[src/rtl/typedefs_pkg.sv]
// Shared types for the execute datapath: ALU operation encoding.
package typedefs_pkg;

  // ALU operation select; the numeric order is part of the instruction
  // decode contract and must not be reordered.
  typedef enum logic [3:0] {
    ALU_AND  = 4'd0,
    ALU_OR   = 4'd1,
    ALU_ADD  = 4'd2,
    ALU_XOR  = 4'd3,
    ALU_SUB  = 4'd4,
    ALU_SLT  = 4'd5,
    ALU_SLTU = 4'd6,
    ALU_SLL  = 4'd7,
    ALU_SRL  = 4'd8,
    ALU_SRA  = 4'd9
  } aluop_sel_t;

  // Shift amounts are always taken from the low five bits of operand 2.
  localparam int unsigned SHAMT_W = 5;

endpackage

[src/rtl/alu.sv]
// Integer ALU for RV32I register/immediate ops. Carry, borrow and
// overflow are discarded; unused operation codes produce zero.
module alu
  import typedefs_pkg::*;
#(
  parameter int DWIDTH = 32
) (
  input  aluop_sel_t        alu_sel,
  input  logic [DWIDTH-1:0] src1,
  input  logic [DWIDTH-1:0] src2,
  output logic [DWIDTH-1:0] res,
  output logic              res_is_0
);

  logic signed [DWIDTH-1:0] src1_s;
  logic signed [DWIDTH-1:0] src2_s;
  logic        [SHAMT_W-1:0] shamt;

  assign src1_s = src1;
  assign src2_s = src2;
  assign shamt  = src2[SHAMT_W-1:0];

  // Operation decode; comparisons return a single LSB.
  always_comb begin
    res = '0;
    case (alu_sel)
      ALU_AND:  res = src1 & src2;
      ALU_OR:   res = src1 | src2;
      ALU_ADD:  res = src1 + src2;
      ALU_XOR:  res = src1 ^ src2;
      ALU_SUB:  res = src1 - src2;
      ALU_SLT:  res = DWIDTH'(src1_s < src2_s);
      ALU_SLTU: res = DWIDTH'(src1 < src2);
      ALU_SLL:  res = src1 << shamt;
      ALU_SRL:  res = src1 >> shamt;
      ALU_SRA:  res = src1_s >>> shamt;
      default:  res = '0;
    endcase
  end

  assign res_is_0 = (res == '0);

endmodule

[src/rtl/mux.sv]
// Generic N-input one-hot-free selector; out-of-range selects yield zero.
module mux #(
  parameter int N_INPUTS = 2,
  parameter int DWIDTH   = 32,
  localparam int SW      = (N_INPUTS > 1) ? $clog2(N_INPUTS) : 1
) (
  input  logic [N_INPUTS-1:0][DWIDTH-1:0] in_data,
  input  logic [SW-1:0]                   sel,
  output logic [DWIDTH-1:0]               out_data
);

  // Pick the input whose index matches the select.
  always_comb begin
    out_data = '0;
    for (int i = 0; i < N_INPUTS; i++) begin
      if (sel == SW'(i)) begin
        out_data = in_data[i];
      end
    end
  end

endmodule

[src/rtl/register_bank.sv]
// Register file: 2**AWIDTH words, two combinational read ports, one
// synchronous write port. Register 0 is hard-wired to zero.
// Optional macro DATAPATH_FWD_EN: a write in flight is forwarded to any
// read port addressing the same register in the same cycle.
module register_bank #(
  parameter int AWIDTH = 3,
  parameter int DWIDTH = 32
) (
  input  logic              clk,
  input  logic              rst,
  input  logic [AWIDTH-1:0] raddr1,
  input  logic [AWIDTH-1:0] raddr2,
  input  logic [AWIDTH-1:0] waddr,
  input  logic [DWIDTH-1:0] wdata,
  input  logic              wen,
  output logic [DWIDTH-1:0] rdata1,
  output logic [DWIDTH-1:0] rdata2
);

  localparam int NREGS = 2 ** AWIDTH;

  logic [DWIDTH-1:0] regs_q [NREGS];

  // Reset clears every word; otherwise store write data, ignoring address 0.
  always_ff @(posedge clk) begin
    if (rst) begin
      for (int i = 0; i < NREGS; i++) begin
        regs_q[i] <= '0;
      end
    end else if (wen && (waddr != '0)) begin
      regs_q[waddr] <= wdata;
    end
  end

`ifdef DATAPATH_FWD_EN
  logic fwd_vld;
  assign fwd_vld = wen && !rst && (waddr != '0);

  // Read ports with bypass of the write currently being presented.
  always_comb begin
    rdata1 = '0;
    rdata2 = '0;
    if (raddr1 != '0) begin
      rdata1 = (fwd_vld && (raddr1 == waddr)) ? wdata : regs_q[raddr1];
    end
    if (raddr2 != '0) begin
      rdata2 = (fwd_vld && (raddr2 == waddr)) ? wdata : regs_q[raddr2];
    end
  end
`else
  // Read ports return stored contents only; address 0 always reads zero.
  always_comb begin
    rdata1 = '0;
    rdata2 = '0;
    if (raddr1 != '0) begin
      rdata1 = regs_q[raddr1];
    end
    if (raddr2 != '0) begin
      rdata2 = regs_q[raddr2];
    end
  end
`endif

endmodule

[src/rtl/alu_datapath.sv]
// Execute datapath: register file feeding an ALU, with operand 2 chosen
// between read port 2 and an external constant/immediate.
// Optional macro DATAPATH_FWD_EN enables write-to-read forwarding in the
// register file; the default build reads stored contents only.
module alu_datapath
  import typedefs_pkg::*;
#(
  parameter int AWIDTH = 3,
  parameter int DWIDTH = 32
) (
  input  logic              clk,
  input  logic              rst,
  input  logic [AWIDTH-1:0] raddr1,
  input  logic [AWIDTH-1:0] raddr2,
  input  logic [AWIDTH-1:0] waddr,
  input  logic [DWIDTH-1:0] wdata,
  input  logic              wen,
  input  aluop_sel_t        alu_sel,
  input  logic              mux_sel,
  input  logic [DWIDTH-1:0] some_const,
  output logic [DWIDTH-1:0] rdata1,
  output logic [DWIDTH-1:0] rdata2,
  output logic [DWIDTH-1:0] src2,
  output logic [DWIDTH-1:0] res,
  output logic              res_is_0
);

  logic [1:0][DWIDTH-1:0] op2_cand;

  register_bank #(
    .AWIDTH (AWIDTH),
    .DWIDTH (DWIDTH)
  ) u_register_bank (
    .clk    (clk),
    .rst    (rst),
    .raddr1 (raddr1),
    .raddr2 (raddr2),
    .waddr  (waddr),
    .wdata  (wdata),
    .wen    (wen),
    .rdata1 (rdata1),
    .rdata2 (rdata2)
  );

  // Index 0 is the register operand, index 1 the immediate.
  assign op2_cand[0] = rdata2;
  assign op2_cand[1] = some_const;

  mux #(
    .N_INPUTS (2),
    .DWIDTH   (DWIDTH)
  ) u_mux (
    .in_data  (op2_cand),
    .sel      (mux_sel),
    .out_data (src2)
  );

  alu #(
    .DWIDTH (DWIDTH)
  ) u_alu (
    .alu_sel  (alu_sel),
    .src1     (rdata1),
    .src2     (src2),
    .res      (res),
    .res_is_0 (res_is_0)
  );

endmodule

[config.mk]
export PLATFORM = ihp-sg13g2
export DESIGN_NAME = alu_datapath
export DESIGN_NICKNAME = d
export VERILOG_FILES = /design/src/rtl/typedefs_pkg.sv /design/src/rtl/alu.sv /design/src/rtl/mux.sv /design/src/rtl/register_bank.sv /design/src/rtl/alu_datapath.sv
export SDC_FILE = /design/constraint.sdc
export NUM_CORES = 1
export LEC_CHECK = 0
export BUFFER_PORTS_ARGS = -buffer_cell sg13g2_buf_2
export CAP_MARGIN = 20
export CELL_PAD_IN_SITES_DETAIL_PLACEMENT = 0
export CELL_PAD_IN_SITES_GLOBAL_PLACEMENT = 1
export CORE_UTILIZATION = 50
export DETAILED_ROUTE_END_ITERATION = 8
export PLACE_DENSITY_LB_ADDON = 0.1
export SETUP_SLACK_MARGIN = 0.2
export SYNTH_ARGS = -nofsm -noshare
export SYNTH_HDL_FRONTEND = slang
export SYNTH_SLANG_ARGS = --single-unit
[constraint.sdc]
create_clock -name clk -period 11.1 [get_ports clk]
set_input_delay 2.22 -clock clk [delete_from_list [all_inputs] [get_ports clk]]
set_output_delay 2.22 -clock clk [all_outputs]
set_load 0.02 [all_outputs]
==> results of run 1 <==
## metrics by stage
stage | instances | util [%] | power [uW] | worst slack [ns]
3_3_place_gp | 3519 | 53.1 | 1670 | 1.72
3_5_place_dp | 3519 | 53.1 | 1670 | 1.69
6_report | 3552 | 54.9 | 2350 | 1.57
2_1_floorplan | 3365 | - | 1540 | 3.52
4_1_cts | 3552 | 54.9 | 2340 | 1.66
5_1_grt | 3552 | 54.9 | 2420 | 1.32
## worst min-delay path, stage by stage (launching register included)
cell,delay (ns)
dfrbpq_1,0.18
nand2b_1,0.05
o21ai_1,0.05
## synthesized netlist by cell type (all sizes together), types with 23 or more instances
| cell | number | area share, % |
|---|---|---|
| a21o | 44 | 1.3 |
| nand2 | 414 | 7.1 |
| nor3 | 69 | 1.5 |
| nor4 | 23 | 0.66 |
| or3 | 28 | 0.84 |
| inv | 105 | 1.6 |
| a22oi | 74 | 1.9 |
| mux2 | 226 | 9.6 |
| xnor2 | 38 | 1.3 |
| a21oi | 151 | 3.3 |
| nand3 | 64 | 1.4 |
| a221oi | 65 | 2.2 |
| nor2 | 267 | 4.6 |
| dfrbpq | 224 | 26 |
| mux4 | 92 | 8.2 |
| and2 | 78 | 1.7 |
| nand2b | 246 | 5.2 |
| o21ai | 420 | 8.9 |
| or2 | 26 | 0.55 |
| nand4 | 29 | 0.74 |
| buf | 392 | 9.6 |
## placed cells by master (no fill, tap or decap), drive strengths merged, types with 17 or more instances in the layout
| cell type | Yosys | layout |
|---|---|---|
| or4 | 17 | 17 |
| buf | 392 | 579 |
| o21ai | 420 | 420 |
| a221oi | 65 | 65 |
| or2 | 26 | 26 |
| nand3 | 64 | 64 |
| or3 | 28 | 28 |
| xnor2 | 38 | 38 |
| a22oi | 74 | 74 |
| nand4 | 29 | 29 |
| tiehi | 1 | 224 |
| dfrbpq | 224 | 224 |
| and2 | 78 | 78 |
| nor4 | 23 | 23 |
| nor3 | 69 | 69 |
| nand2b | 246 | 246 |
| inv | 105 | 105 |
| mux2 | 226 | 226 |
| nand2 | 414 | 414 |
| a21o | 44 | 44 |
| mux4 | 92 | 92 |
| nor2 | 267 | 267 |
| a21oi | 151 | 151 |
## cells by family after synthesis
family                 count (synthesis)  synth area share, %
other                                  1               0.0170
multiplexers                         318                 17.9
AND/OR/NAND/NOR                     1304                 26.0
XOR/XNOR                              44                 1.50
buffers and inverters                497                 11.2
AO/OA/AOI/OAI                        754                 17.7
flip-flops                           224                 25.8
## worst paths after layout
path / start / end / slack [ns] / cells past startpoint
hold / removal: u_register_bank.regs_q[6][13] / u_register_bank.regs_q[6][13] / 0.31 / 2
setup reg to reg: u_register_bank.regs_q[6][15] / u_register_bank.regs_q[6][15] / 10.57 / 2
setup / recovery: raddr2[2] / res_is_0 / 1.57 / 23
hold reg to reg: u_register_bank.regs_q[6][13] / u_register_bank.regs_q[6][13] / 0.31 / 2
## per-layer routing
layer   global-route usage [%]  routed length [um]
Metal2                    35.7               58800
Metal3                    22.8               54400
Metal4                    1.96               11900
Metal5                       0                 216
## final cells by class
type / count / area, sq um / area share [%]
multi-input combinational: 2420 / 26800 / 58.4
sequential: 224 / 11000 / 23.9
timing repair buffer: 546 / 4340 / 9.45
tie: 224 / 1630 / 3.54
clock buffer: 33 / 1500 / 3.26
inverter: 105 / 668 / 1.45
## power by group through the flow
stage	Sequential, uW	Combinational [uW]	Clock, uW
floorplan	1130	412	0
global placement	1130	535	0
detailed placement	1130	539	0
CTS	1120	541	675
global route	1130	591	703
finish	1120	552	673
==> impl_metrics.ini, run 1 <==
[yosys]
netlist_instances = 3142
syn_area_sq_um = 42600
ys_ff_latch = 224
ys_warn_count = 1
seq_area_frac_synth_pct = 25.8
syn_area_per_cell_sq_um = 13.6
synth_cell_type_count = 42
synth_flop_cell = dfrbpq_1

[cts]
cts-root-buf = buf_16
cts_max_path_buffers = 3
worstSkewPairLatency_ns = 0.25
clk_pin_slew_ns = 0.02
cts-htree-levels = 2
tritoncts = done
cts_setup_buffers = 0
postCtsHoldBufs = 0
cts_buffers = 33
clock_sinks = 224
ctsResizeCount = 0

[placed_design]
port_buffers = 209
routabilityCongestion = 0.648
dpl-instance-area_sq_um = 44500
dp_hpwl_um = 103000

[die]
tapCellCount = 0
core_sq_um = 83700
num_rows = 76
die_y_um = 327
fp.dieW_um = 327
pin_count = 210
initial_core_util_pct = 50.9
fp.dieArea_sq_um = 107000

[sta]
hold_viol = 0
rsz0062_at_grt = false
worst_slew_pin_slew_ns = 0.668
fmax_mhz = 105
whs_ns = 0.310
drv_fanout = 0
slew-limit-headroom_pct = 73.4
setup_violations = 0
slew_viol_final = 0
min_period_over_period_pct = 85.9
fin_crit_ns = 9.53
tns_ns = 0
skew_ns = 0

[setup_path]
crit_path_frequent_cell = buf_1
crit_fanout = 8
cp_cell_sequence = buf_2 -> buf_1 -> mux4_1 -> a21oi_1 -> inv_2 -> buf_1 -> buf_1 -> buf_1 -> buf_1 -> buf_1 -> mux4_1 -> a22oi_1 -> nand2_1 -> a221oi_1 -> nand3_1 -> a21oi_1 -> nand4_1 -> or4_1 -> or4_1 -> or4_1 -> or4_1 -> nor4_2 -> buf_2
crit_buf_inv = 9
slowest_stage = buf_1
required_ns = 8.88
cp_top_family = buffers and inverters
worstSetupPathType = in -> out
worst_setup_path_end_kind = output pin
crit_arrival_ns = 7.31
cpPeakStageDelay_ns = 0.35
critPathLaunchType = primary input

[power_and_ir_drop]
seq_power_share_pct = 47.9
p_per_area_nw_per_um2 = 51.1
ir_worst_vdd_v = 0.00126
power_frac_comb_pct = 23.5
p_int_uw = 1760
switching_share_pct = 24.9
clockPowerShare_pct = 28.6
p_leak_uw = 2.54
p_sw_uw = 585

[route]
drc = 0
drt_iter0_markers = 2201
vias_per_cell = 6.97
ant_nets = 0
num_vias = 24800
wl_per_cell_um = 35.3
firstDrtPassIters = 5
postRouteWirelength_um = 125000

[job]
cap_viol_max_count = 0

[grt]
grt_antenna_before_repair = 0
grt_max_degree = 9
grt_usage_pct = 14.8
grt-ovfl-total = 0
grt_pass1_vias = 23700
grt_first_pass_wirelength_um = 182000

[status]
status = finished, final reports clean

[layout]
fillers = 4957
antenna_cells = 0
drive_gt1_share_pct = 8.22
largest_reg_flops = 224
top_regs = u_register_bank.regs_q (224)
final_area_sq_um = 45900
syn_to_final_growth_pct = 7.87
largest-register = u_register_bank.regs_q
fin_nets = 3635

[hold_path]
hold_class = reg -> reg
(Power assumes the default switching activity.)
==> run 2: changes to the inputs <==
Settings changed: ABC_AREA set to 1.
==> impl_metrics.ini, run 2 <==
[setup_path]
cpPeakStageDelay_ns = 0.25
critPathLaunchType = primary input
crit_path_frequent_cell = nand2_1
crit_arrival_ns = 6.78
crit_fanout = 8
worstSetupPathType = in -> out
required_ns = 8.88
regToRegSetupSlack_ns = 10.60
crit_buf_inv = 8
worst_setup_path_end_kind = output pin
cp_top_family = simple AND/OR/NAND/NOR gates
slowest_stage = buf_1

[grt]
grt-ovfl-total = 0
grt_max_degree = 9
grt_usage_pct = 15.2
grt_antenna_before_repair = 0
grt_pass1_vias = 22800
grt_first_pass_wirelength_um = 170000

[yosys]
seq_area_frac_synth_pct = 29.1
synth_xor_area_share_pct = 0.538
synthTopCellsByCount = nand2_1, o21ai_1, a21oi_1, inv_1, dfrbpq_1
synth_flop_cell = dfrbpq_1
synth_mux_area_share_pct = 0.432
synth_top_cell_area_share_pct = 29.1
synth_simple_gate_area_share_pct = 29.6
syn_area_per_cell_sq_um = 11.8
ys_top_cells_by_area = dfrbpq_1, nand2_1, o21ai_1
netlist_instances = 3201
synth_comb_area_leader = simple AND/OR/NAND/NOR gates
yosysMostFrequentCell = nand2_1
ys_ff_latch = 224
syn_area_sq_um = 37800
synth_compound_area_share_pct = 26.0
synth_cell_type_count = 38
synth_top_area_cell = dfrbpq_1
ys_warn_count = 1

[cts]
ctsResizeCount = 0
clk_pin_slew_ns = 0.03
postCtsHoldBufs = 0
worstSkewPairLatency_ns = 0.31
cts-root-buf = buf_8
cts_max_path_buffers = 3
cts_setup_buffers = 0
cts_buffers = 33
tritoncts = done
clock_sinks = 224
cts-htree-levels = 2

[sta]
drv_fanout = 0
min_period_over_period_pct = 81.0
setup_violations = 0
slew-limit-headroom_pct = 72.6
fmax_mhz = 111
fin_crit_ns = 9.00
slew_viol_final = 0
worst_slew_pin_slew_ns = 0.686
skew_ns = 0
setup_ws_ns = 2.10
tns_ns = 0
rsz0062_at_grt = false
hold_viol = 0

[route]
vias_per_cell = 6.53
firstDrtPassIters = 5
num_vias = 24000
wl_per_cell_um = 31.5
drc = 0
postRouteWirelength_um = 116000
ant_nets = 0
drt_iter0_markers = 2052

[die]
core_sq_um = 74600
initial_core_util_pct = 50.6
num_rows = 72
fp.dieArea_sq_um = 96000
fp.dieW_um = 310
tapCellCount = 0
pin_count = 210
die_y_um = 310

[layout]
multiInputGateArea_sq_um = 21400
fillers = 4630
drive_gt1_share_pct = 10.6
layout_common_cells = nand2_1, o21ai_1, a21oi_1
layout_commonest_cell = nand2_1
ff_latch_area_sq_um = 11000
antenna_cells = 0
syn_to_final_growth_pct = 8.50
final_area_sq_um = 41000
top_regs = u_register_bank.regs_q (224)
fin_nets = 3759
largest-register = u_register_bank.regs_q
largest_reg_flops = 224

[job]
cap_viol_max_count = 0

[placed_design]
pre_cts_slack_ns = 2.15
routabilityCongestion = 0.603
dpl-instance-area_sq_um = 39600
dp_hpwl_um = 97000
port_buffers = 209

[power_and_ir_drop]
ir_worst_vdd_v = 0.00132
p_per_area_nw_per_um2 = 53.9
p_leak_uw = 2.23

[hold_path]
hold_class = reg -> reg

[status]
status = finished, final reports clean
-- run 2: cell types whose count changed in the layout (fill, tap and decap cells not counted), sizes merged, moves of 55 or more --
cell    previous run  this run
nand3             64       152
nand2            414       766
mux2             226         9
mux4              92         0
inv              105       323
a21oi            151       314
nand2b           246       112
nor2             267       212
o21ai            420       522
buf              579       495
-- run 2: path summary, 6_finish.rpt --
check	startpoint	to	depth (start not counted)
worst max-delay path	raddr1[2]	res_is_0	43
worst min-delay path	u_register_bank.regs_q[4][8]	u_register_bank.regs_q[4][8]	2
worst max register to register	u_register_bank.regs_q[1][1]	u_register_bank.regs_q[1][1]	2
worst min register to register	u_register_bank.regs_q[4][8]	u_register_bank.regs_q[4][8]	2
-- run 2: worst register-to-register path, stage delays in order, from the launching register on --
cell	delay (ns)
dfrbpq_1	0.23
nand2_1	0.08
o21ai_1	0.05
-- run 2: final cells by class --
cell class / instances / share of cell area [%]
clock buffer: 33 / 3.39
sequential: 224 / 26.8
timing repair buffer: 462 / 9.11
inverter: 323 / 4.60
tie: 224 / 3.97
multi-input combinational: 2410 / 52.2
-- run 2: kinds of logic after synthesis --
| group | after synthesis |
|---|---|
| other | 1 |
| DFF | 224 |
| muxes | 9 |
| AOI/OAI and AO/OA | 1014 |
| buffers and inverters | 566 |
| xor gates and xnor gates | 14 |
| and+or+nand+nor | 1373 |
-- run 2: stage by stage --
step | power (uW) | utilization, % | hold WS, ns | std cells
finish | 2210 | 54.9 | 0.289 | 3676
global route | 2270 | 54.9 | 0.300 | 3676
CTS | 2200 | 54.9 | 0.291 | 3676
detailed placement | 1570 | 53.1 | 0.284 | 3643
global placement | 1560 | 53.1 | 0.278 | 3643
floorplan | 1450 | - | 0.268 | 3424
-- run 2: metal layers --
| layer | vias to the layer above | routed length (um) | GRT usage, % |
|---|---|---|---|
| Metal1 | 11400 | - | - |
| Metal2 | 11300 | 52900 | 35.5 |
| Metal3 | 1219 | 54100 | 25.6 |
| Metal4 | 28 | 8450 | 0.800 |
| Metal5 | - | 291 | 0 |
-- run 2: power breakdown --
part | internal (uW) | switching, uW
sequential | 1110 | 7.31
combinational | 132 | 315
clock | 397 | 239
total | 1640 | 561
